`src/rtl/sfx_scheduler.sv`:
```
// sfx_scheduler
// Shares one tone generator between background music and N_REQ sound-effect
// requesters. While idle the music note passes straight through. A request
// plays that effect's note for len ticks, inserts a short silent gap, and
// then returns to music. A higher requester index wins when several requests
// are pending. Effects are never pre-empted, and requests that arrive
// meanwhile are held as pending.
//
// Ports
//   i_clk          system clock
//   i_reset_n      synchronous active-low reset
//   i_req          per-requester request, sampled every clock
//   i_req_note     note code of requester i at [i*NOTE_W +: NOTE_W]
//   i_req_len      duration in ticks of requester i at [i*LEN_W +: LEN_W]
//   i_music_note   background music note code
//   i_music_valid  music note valid
//   i_mute         forces o_note_en low; scheduling carries on unchanged
//   o_note_out     note code to the tone generator
//   o_note_en      tone generator enable
//   o_grant        one-hot index of the effect being loaded/played, else 0
//   o_busy         high while loading, playing or in the gap
//   o_done         one-cycle pulse in the first cycle after an effect ends
//   o_done_id      index of the finished effect, valid with o_done
module sfx_scheduler #(
  parameter int N_REQ    = 4,
  parameter int NOTE_W   = 6,
  parameter int LEN_W    = 4,
  parameter int TICK_DIV = 4194304,
  parameter int GAP_CYC  = 1024,
  localparam int ID_W    = (N_REQ > 1) ? $clog2(N_REQ) : 1
) (
  input  logic                    i_clk,
  input  logic                    i_reset_n,
  input  logic [N_REQ-1:0]        i_req,
  input  logic [N_REQ*NOTE_W-1:0] i_req_note,
  input  logic [N_REQ*LEN_W-1:0]  i_req_len,
  input  logic [NOTE_W-1:0]       i_music_note,
  input  logic                    i_music_valid,
  input  logic                    i_mute,
  output logic [NOTE_W-1:0]       o_note_out,
  output logic                    o_note_en,
  output logic [N_REQ-1:0]        o_grant,
  output logic                    o_busy,
  output logic                    o_done,
  output logic [ID_W-1:0]         o_done_id
);

  localparam int PRE_W = (TICK_DIV > 1) ? $clog2(TICK_DIV) : 1;
  localparam logic [PRE_W-1:0] PRE_LAST = PRE_W'(TICK_DIV - 1);
  localparam int GAP_W = (GAP_CYC > 1) ? $clog2(GAP_CYC) : 1;
  localparam logic [GAP_W-1:0] GAP_LAST = GAP_W'((GAP_CYC > 0) ? GAP_CYC - 1 : 0);
  localparam logic [N_REQ-1:0] ONE_HOT0 = N_REQ'(1);

  typedef enum logic [1:0] {S_IDLE, S_LOAD, S_PLAY, S_GAP} state_t;

  state_t              r_state;
  state_t              w_nextState;
  logic [N_REQ-1:0]    r_pending;
  logic [NOTE_W-1:0]   r_capNote [N_REQ];
  logic [LEN_W-1:0]    r_capLen  [N_REQ];
  logic [ID_W-1:0]     r_grantIdx;
  logic [NOTE_W-1:0]   r_noteReg;
  logic [LEN_W-1:0]    r_remaining;
  logic [PRE_W-1:0]    r_prescale;
  logic [GAP_W-1:0]    r_gapCnt;
  logic                r_done;
  logic [ID_W-1:0]     r_doneId;

  logic [ID_W-1:0]     w_sel;
  logic                w_anyPending;
  logic                w_lastTick;
  logic                w_gapEnd;

  // Highest pending index wins: later loop iterations overwrite earlier ones.
  always_comb begin
    w_sel = '0;
    for (int i = 0; i < N_REQ; i++) begin
      if (r_pending[i]) w_sel = ID_W'(i);
    end
  end

  assign w_anyPending = |r_pending;
  assign w_lastTick   = (r_prescale == PRE_LAST) && (r_remaining == LEN_W'(1));
  assign w_gapEnd     = (r_gapCnt == GAP_LAST);

  always_ff @(posedge i_clk) begin
    if (!i_reset_n) begin
      r_state     <= S_IDLE;
      r_pending   <= '0;
      r_grantIdx  <= '0;
      r_noteReg   <= '0;
      r_remaining <= '0;
      r_prescale  <= '0;
      r_gapCnt    <= '0;
      r_done      <= 1'b0;
      r_doneId    <= '0;
      for (int i = 0; i < N_REQ; i++) begin
        r_capNote[i] <= '0;
        r_capLen[i]  <= '0;
      end
    end else begin
      r_state <= w_nextState;
      r_done  <= 1'b0;

      // A new request wins over the clear done while loading that index, so
      // a re-trigger during LOAD is queued rather than lost.
      for (int i = 0; i < N_REQ; i++) begin
        if (i_req[i]) begin
          r_pending[i] <= 1'b1;
          r_capNote[i] <= i_req_note[i*NOTE_W +: NOTE_W];
          r_capLen[i]  <= i_req_len[i*LEN_W +: LEN_W];
        end else if ((r_state == S_LOAD) && (w_sel == ID_W'(i))) begin
          r_pending[i] <= 1'b0;
        end
      end

      case (r_state)
        S_LOAD: begin
          r_grantIdx  <= w_sel;
          r_noteReg   <= r_capNote[w_sel];
          // A zero length still plays one tick.
          r_remaining <= (r_capLen[w_sel] == '0) ? LEN_W'(1) : r_capLen[w_sel];
          r_prescale  <= '0;
        end
        S_PLAY: begin
          if (r_prescale == PRE_LAST) begin
            r_prescale  <= '0;
            r_remaining <= r_remaining - LEN_W'(1);
            if (r_remaining == LEN_W'(1)) begin
              r_done   <= 1'b1;
              r_doneId <= r_grantIdx;
              r_gapCnt <= '0;
            end
          end else begin
            r_prescale <= r_prescale + PRE_W'(1);
          end
        end
        S_GAP: begin
          if (!w_gapEnd) r_gapCnt <= r_gapCnt + GAP_W'(1);
        end
        default: ;
      endcase
    end
  end

  always_comb begin
    w_nextState = r_state;
    case (r_state)
      S_IDLE: if (w_anyPending) w_nextState = S_LOAD;
      S_LOAD: w_nextState = S_PLAY;
      S_PLAY: begin
        if (w_lastTick) begin
          if (GAP_CYC > 0)       w_nextState = S_GAP;
          else if (w_anyPending) w_nextState = S_LOAD;
          else                   w_nextState = S_IDLE;
        end
      end
      S_GAP: begin
        if (w_gapEnd) w_nextState = w_anyPending ? S_LOAD : S_IDLE;
      end
      default: w_nextState = S_IDLE;
    endcase
  end

  // Outputs are held at their reset values while reset is asserted, so the
  // tone generator is silenced immediately, even before the first clock edge.
  always_comb begin
    o_note_out = '0;
    o_note_en  = 1'b0;
    o_grant    = '0;
    o_busy     = 1'b0;
    o_done     = 1'b0;
    o_done_id  = '0;
    if (i_reset_n) begin
      o_done    = r_done;
      o_done_id = r_doneId;
      case (r_state)
        S_IDLE: begin
          o_note_out = i_music_note;
          o_note_en  = i_music_valid & ~i_mute;
        end
        S_LOAD: begin
          o_grant = ONE_HOT0 << w_sel;
          o_busy  = 1'b1;
        end
        S_PLAY: begin
          o_note_out = r_noteReg;
          o_note_en  = ~i_mute;
          o_grant    = ONE_HOT0 << r_grantIdx;
          o_busy     = 1'b1;
        end
        S_GAP: o_busy = 1'b1;
        default: ;
      endcase
    end
  end

endmodule

```
`config.mk`:
```
export PLATFORM = asap7
export DESIGN_NAME = sfx_scheduler
export DESIGN_NICKNAME = d
export VERILOG_FILES = /design/src/rtl/sfx_scheduler.sv
export SDC_FILE = /design/constraint.sdc
export NUM_CORES = 1
export LEC_CHECK = 0
export ABC_CLOCK_PERIOD_IN_PS = 690
export BUFFER_PORTS_ARGS = -buffer_cell BUFx2_ASAP7_75t_R
export CORE_ASPECT_RATIO = 0.9
export CORE_MARGIN = 1
export CORE_UTILIZATION = 35
export CORNER = WC
export CTS_BUF_LIST = BUFx8_ASAP7_75t_R
export DETAILED_ROUTE_END_ITERATION = 16
export PLACE_DENSITY = 0.61
export SKIP_CTS_REPAIR_TIMING = 1
export SLEW_MARGIN = 20
export SYNTH_ARGS = -nofsm -noshare
export SYNTH_HDL_FRONTEND = slang
export SYNTH_SLANG_ARGS = --single-unit
```
`constraint.sdc`:
```
# times in ps, capacitances in fF
create_clock -name i_clk -period 690 [get_ports i_clk]
set_input_delay 34.5 -clock i_clk [delete_from_list [all_inputs] [get_ports i_clk]]
set_output_delay 34.5 -clock i_clk [all_outputs]
set_load 0.5 [all_outputs]
```
==> out/qor.yml, run 1 <==
detailed_routing:
  antenna_left: 0
  wl_per_cell_um: 1.974
  vias: 4941
  detail_route.first_pass.iterations: 4
  routed_wl_um: 1364
  initialDrtViolationCount: 158
  drc_errors: 0
  viasPerCell: 7.151
grt:
  grt_use_m3_pct: 12.31
  grt_pass1_wl_um: 2209
  overflow: 0
  grt_pass1_vias: 4586
  grt_max_degree: 74
  grt_use_total_pct: 6.149
  grt.busiest_layer: "M2"
  grtUsagem2_pct: 13.51
  use_m4_pct: 2.444
setup_path:
  setup.worst_path.class: "reg2out"
  cpMaxStageDelayCell: "DFFHQNx1"
  critPathLaunchType: "register"
  critPathMaxStageDelay_ps: 147
  crit_chain: "INVx1, NAND2x1, AO21x1, AND3x1, BUFx2"
  crit_arrival_ps: 554
  worstPathRequired_ps: 656
  cp_max_fo: 13
  endpoint_kind: "primary output"
clock_tree:
  clkSinkCount: 93
  cts_tree: "built"
  ctsLongestPathBuffers: 2
  htreeDepth: 3
  path_clk_slew_ps: 27
  insertion_delay_ps: 78
  cts_buffers: 9
  root_buffer: "BUFx8"
floorplan:
  chipWidth_um: 17.26
  row_count: 50
  core_um2: 205.6
  start_util_pct: 35.69
  die_h_um: 15.74
  die-area_um2: 271.6
  ios: 69
power_and_ir_drop:
  internal_power_mw: 0.2175
  irDropWorstVdd_mv: 1.515
  combPwrFrac_pct: 25.5
  swShare_pct: 30.06
  power_frac_seq_pct: 48.0
  net-switching-power_mw: 0.09385
  clkPwrFrac_pct: 26.5
  leakagePower_nw: 898.2
  p_per_area_nw_per_um2: 4069
  power_mw: 0.3122
sta:
  fmax_mhz: 1698
  clock-skew-final_ps: 4.788
  finalHoldViolations: 0
  worstMarginPinSlew_ps: 230.2
  relSlewSlack_pct: 28.06
  period_needed_ps: 588.8
  slew_violations: 0
  rsz0062_at_grt: "false"
  finalCritPeriodShare_pct: 85.34
  whs_ps: 4.244
  setup_viol: 0
  totalNegativeSetupSlack_ps: 0
final_layout:
  nFillCells: 981
  drive_gt1_share_pct: 39.76
  num_antenna_cells: 0
  layout_common_cells: "DFFHQNx1 (93), BUFx2 (74), OA211x2 (71)"
  layout_commonest_cell: "DFFHQNx1"
  fin_nets: 640
  area_growth_pct: 4.590
synthesis:
  seq_area_frac_synth_pct: 36.96
  synthesis.area_um2: 73.37
  avgSynthCellArea_um2: 0.1227
  synth_seq_cells: 93
  ys_warn_count: 1
  synth_adder_area_share_pct: 0.1789
  synth_compound_area_share_pct: 26.91
  synth_comb_area_leader: "compound AO/OA/AOI/OAI gates"
  ys_types: 34
  netlist_instances: 598
  synthSimpleGateAreaFrac_pct: 21.80
  synth-xor-area-share_pct: 0
  synth_fp_nets: 652
place:
  gp_congestion: 0.5430
  portBuffers: 68
  dp_hpwl_um: 987.1
job:
  drv_cap: 0
hold_path:
  holdCritPathClass: "in2reg"
status:
  status: "finished, final reports clean"
-- power groups by stage --
stage	Clock, mW	Sequential, mW	Combinational (mW)
final	0.0827	0.150	0.0796
after global routing	0.0872	0.151	0.0838
after CTS	0.0837	0.151	0.0784
after detailed placement	0	0.155	0.0782
after global placement	0	0.155	0.0772
after floorplan	0	0.151	0.0774
-- synth_stat cells --
cell type  number  area [um2]
AND2x2         17       1.487
AND3x1         31       2.712
AND3x2          1      0.1021
AND4x1          4      0.4082
AND5x1          4      0.4666
AO211x2         1      0.2333
AO21x1         15       1.312
AO221x1         3      0.4374
AO22x1          2      0.2624
AO32x1          9       1.050
AOI211x1        4      0.6998
AOI21x1        10       1.166
BUFx2          98       7.144
BUFx3           3      0.2624
BUFx4f          1      0.1166
BUFx6f          4      0.5832
DFFHQNx1       93       27.12
INVx1          52       2.274
MAJx2           1      0.1312
NAND2x1        60       5.249
NOR2x1         18       1.575
NOR2x2          1      0.1458
OA211x2        71       8.281
OA21x2         33       3.368
OA22x2          2      0.2916
OA31x2          1      0.2187
OAI21x1        12       1.400
OAI22x1         7       1.021
OR2x2           3      0.2624
OR3x1          22       1.925
OR4x1           7      0.7144
OR4x2           4      0.4666
OR5x1           3      0.3499
OR5x2           1      0.1312
-- cell families after synthesis --
kind of cell / Yosys count
compound gates: 170
fa+ha+maj: 1
buf+inv: 158
simple gates: 176
flops: 93
-- stage by stage --
step                setup slack, ps  std cells  utilization [%]  instance area, um2
floorplan                     161.6        598                -               73.37
global route                  85.79        691            37.33               76.73
detailed placement            107.8        666            35.85               73.70
global placement              116.7        664            35.72               73.44
finish                        101.2        691            37.33               76.73
CTS                           100.6        682            36.87               75.80
-- critical path, delay by kind of cell, from the launching register on --
kind / cells / cell delay [ps]
flops: 1 / 147
simple gates: 2 / 156
buf+inv: 2 / 117
compound gates: 1 / 54
-- worst paths after layout --
check	startpoint	to	slack, ps	cells past startpoint
setup / recovery	r_state[1]	o_grant[2]	101	5
hold / removal	i_req_note[8]	r_capNote[1][2]	4	2
setup reg to reg	r_prescale[2]	r_gapCnt[6]	101	5
hold reg to reg	r_gapCnt[9]	r_gapCnt[9]	101	2
-- layer usage --
| layer | vias to the layer above | wire, um |
|---|---|---|
| M7 | - | 0 |
| M6 | 0 | 0 |
| M5 | 0 | 43 |
| M4 | 48 | 93 |
| M3 | 204 | 684 |
| M2 | 2683 | 543 |
| M1 | 2006 | - |
-- flip-flops by register name, summed over array words and instances, names as in the netlist --
name / count
r_done: 1
r_capLen: 16
r_state: 2
r_capNote: 24
r_noteReg: 6
r_pending: 4
r_grantIdx: 2
r_doneId: 2
r_remaining: 4
r_gapCnt: 10
r_prescale: 22
-- final cells by class --
class | count | area [um2] | area share [%]
Multi-Input combinational cell | 347 | 35.87 | 46.74
Clock buffer | 10 | 1.750 | 2.280
Tap cell | 100 | 2.916 | 3.800
Timing Repair Buffer | 83 | 6.444 | 8.398
Inverter | 52 | 2.289 | 2.983
Sequential cell | 93 | 27.12 | 35.34
Clock inverter | 6 | 0.3499 | 0.4560
Power figures use the tool's default switching activity.
==> run 2, diff against run 1 <==
Settings changed: ABC_AREA from default to 1, CORE_MARGIN 1 to 2.
==> out/qor.yml, run 2 <==
final_layout:
  drive_gt1_share_pct: 29.34  # -10 points
  largestRegisters: "r_capNote: 24 flops, r_prescale: 22 flops, r_capLen: 16 flops"
  area_growth_pct: 15.00
  layout_commonest_cell: "BUFx2"
  design_area_um2: 87.31  # +14%
  largest_reg_flops: 24  # unchanged
  fin_nets: 741  # +16%
  num_antenna_cells: 0  # unchanged
  regMostFlops: "r_capNote"
  fin_util_pct: 41.05  # +3.7 points
  layout_common_cells: "BUFx2 (111), INVx1 (95), DFFHQNx1 (93)"
power_and_ir_drop:
  net-switching-power_mw: 0.1421  # +51%
  clkPwrFrac_pct: 23.2  # -3.3 points
  combPwrFrac_pct: 34.9  # +9.4 points
  p_per_area_nw_per_um2: 4386  # +7.8%
  leakagePower_nw: 938.9  # +4.5%
  irDropWorstVdd_mv: 1.938  # +28%
  swShare_pct: 37.11  # +7.0 points
  internal_power_mw: 0.2399  # +10%
  power_frac_seq_pct: 41.9  # -6.1 points
detailed_routing:
  drc_errors: 0  # unchanged
  initialDrtViolationCount: 83  # -47%
  viasPerCell: 6.531  # -8.7%
  antenna_left: 0  # unchanged
  routed_wl_um: 1537  # +13%
  detail_route.first_pass.iterations: 4  # unchanged
  wl_per_cell_um: 1.936  # -1.9%
  vias: 5186  # +5.0%
synthesis:
  synth.most_common_cell: "INVx1"
  synthSimpleGateAreaFrac_pct: 26.41  # +4.6 points
  synth_top_area_share_pct: 35.72  # -1.2 points
  synthesis.area_um2: 75.92  # +3.5%
  synth_comb_area_leader: "compound AO/OA/AOI/OAI gates"
  yosys.area.top_type: "DFFHQNx1"
  ys_async_sr_fraction_pct: 0  # unchanged
  synth-xor-area-share_pct: 0.8450  # +0.85 points
  synth_adder_area_share_pct: 0  # -0.18 points
  ys_warn_count: 1  # unchanged
  synth_commonest_cells: "INVx1 (95), DFFHQNx1 (93), NOR2x1 (54), AO22x1 (46), NAND2x1 (39)"
  synth_flop_cell: "DFFHQNx1"
  ys_types: 33  # -2.9%
  synth_compound_area_share_pct: 27.02  # +0.11 points
  synth.area.top_cells: "DFFHQNx1 (36%), AO22x1 (8.0%), NOR2x1 (6.2%)"
  netlist_instances: 594  # -0.67%
  synth_fp_nets: 648  # -0.61%
  seq_area_frac_synth_pct: 35.72  # -1.2 points
  synth_seq_cells: 93  # unchanged
  avgSynthCellArea_um2: 0.1278  # +4.2%
grt:
  grt_max_degree: 31  # -58%
  grt_use_total_pct: 5.302  # -0.85 points
  grt_pass1_wl_um: 2420  # +9.6%
  grt_pass1_vias: 4830  # +5.3%
  overflow: 0  # unchanged
sta:
  relSlewSlack_pct: 25.99  # -2.1 points
  finalCritPeriodShare_pct: 87.68  # +2.3 points
  rsz0062_at_grt: "false"
  clock-skew-final_ps: 4.687  # -0.1015 ps
  setup_viol: 0  # unchanged
  totalNegativeSetupSlack_ps: 0  # unchanged
  worst_slack_ps: 85.01  # -16.17 ps
  whs_ps: 11.77  # +7.526 ps
  worstMarginPinSlew_ps: 236.8  # +6.636 ps
  period_needed_ps: 605.0  # +16.17 ps
  fmax_mhz: 1653  # -2.7%
  slew_violations: 0  # unchanged
  finalHoldViolations: 0  # unchanged
floorplan:
  row_count: 51  # +2.0%
  die-area_um2: 350.9  # +29%
  ios: 69  # unchanged
  start_util_pct: 35.70  # about the same
  chipWidth_um: 19.52  # +13%
  die_h_um: 17.97  # +14%
  core_um2: 212.7  # +3.4%
setup_path:
  worstPathRequired_ps: 656  # about the same
  cp_max_fo: 13  # unchanged
  setup.worst_path.class: "reg2out"
  endpoint_kind: "primary output"
  critPathLaunchType: "register"
  crit_arrival_ps: 570  # +16 ps
clock_tree:
  htreeDepth: 3  # unchanged
  path_clk_slew_ps: 29  # +3 ps
  root_buffer: "BUFx8"
  insertion_delay_ps: 79  # about the same
  clkSinkCount: 93  # unchanged
  cts_tree: "built"
  cts_buffers: 9  # unchanged
  ctsLongestPathBuffers: 2  # unchanged
place:
  dp_hpwl_um: 1199  # +21%
  placed_cell_area_um2: 81.23  # +10%
  post-place-ws_ps: 141.4  # +33.65 ps
  gp_congestion: 0.5586  # +2.9%
  portBuffers: 68  # unchanged
hold_path:
  holdCritPathClass: "in2reg"
status:
  status: "finished, final reports clean"
job:
  drv_cap: 0  # unchanged
==> run 2: cell types whose count changed after synthesis, sizes merged, moves of 23 or more <==
cell and delta:
INV +48, BUF -74, AO22 +44, AO21 +23, NOR2 +47, OA211 -63
==> run 2: cells by family after synthesis <==
logic type,count (synthesis)
compound gates,172
xor+xnor,4
buf+inv,132
flops,93
simple gates,193
==> run 2: worst paths after layout <==
check	start	to	slack, ps	cells after the start
setup reg to reg	r_state[1]	r_prescale[0]	134	6
hold / removal	i_req_note[16]	r_capNote[2][4]	12	3
setup / recovery	r_pending[3]	o_grant[2]	85	7
hold reg to reg	r_noteReg[5]	r_noteReg[5]	93	1
==> run 2: area by class of cell <==
class | count | area (um2)
clock inverter | 7 | 1.516
timing repair buffer | 114 | 8.384
clock buffer | 9 | 1.575
fill | 1036 | 125.4
inverter | 100 | 4.534
sequential | 93 | 27.12
multi-input combinational | 369 | 41.20
tap | 102 | 2.974
==> run 2: stage by stage <==
step                      total power [mW]  std cells
after floorplan                     0.2814        594
after global placement              0.2949        737
after detailed placement            0.2965        737
after CTS                           0.3821        753
after global routing                0.3975        794
final                               0.3829        794
==> run 2: layer usage <==
metal	global-route usage, %	wire length [um]	vias to the layer above
M7	0	0	-
M6	0	0	0
M5	1.265	47	0
M4	2.737	122	43
M3	10.25	738	193
M2	11.61	629	2793
M1	-	-	2157
==> run 2: critical path, cell delays in order, from the launching register on <==
cell and delay [ps]:
DFFHQNx1 137, NAND2x1 124, INVx1 68, AOI21x1 40, INVx1 19, OR3x1 52, NOR2x1 19, BUFx2 28
==> run 2: power by group through the flow <==
stage / sequential (mW) / combinational (mW) / clock (mW)
after floorplan: 0.160 / 0.121 / 0
after global placement: 0.165 / 0.130 / 0
after detailed placement: 0.165 / 0.131 / 0
after CTS: 0.160 / 0.132 / 0.0899
after global routing: 0.161 / 0.142 / 0.0941
final: 0.160 / 0.134 / 0.0888
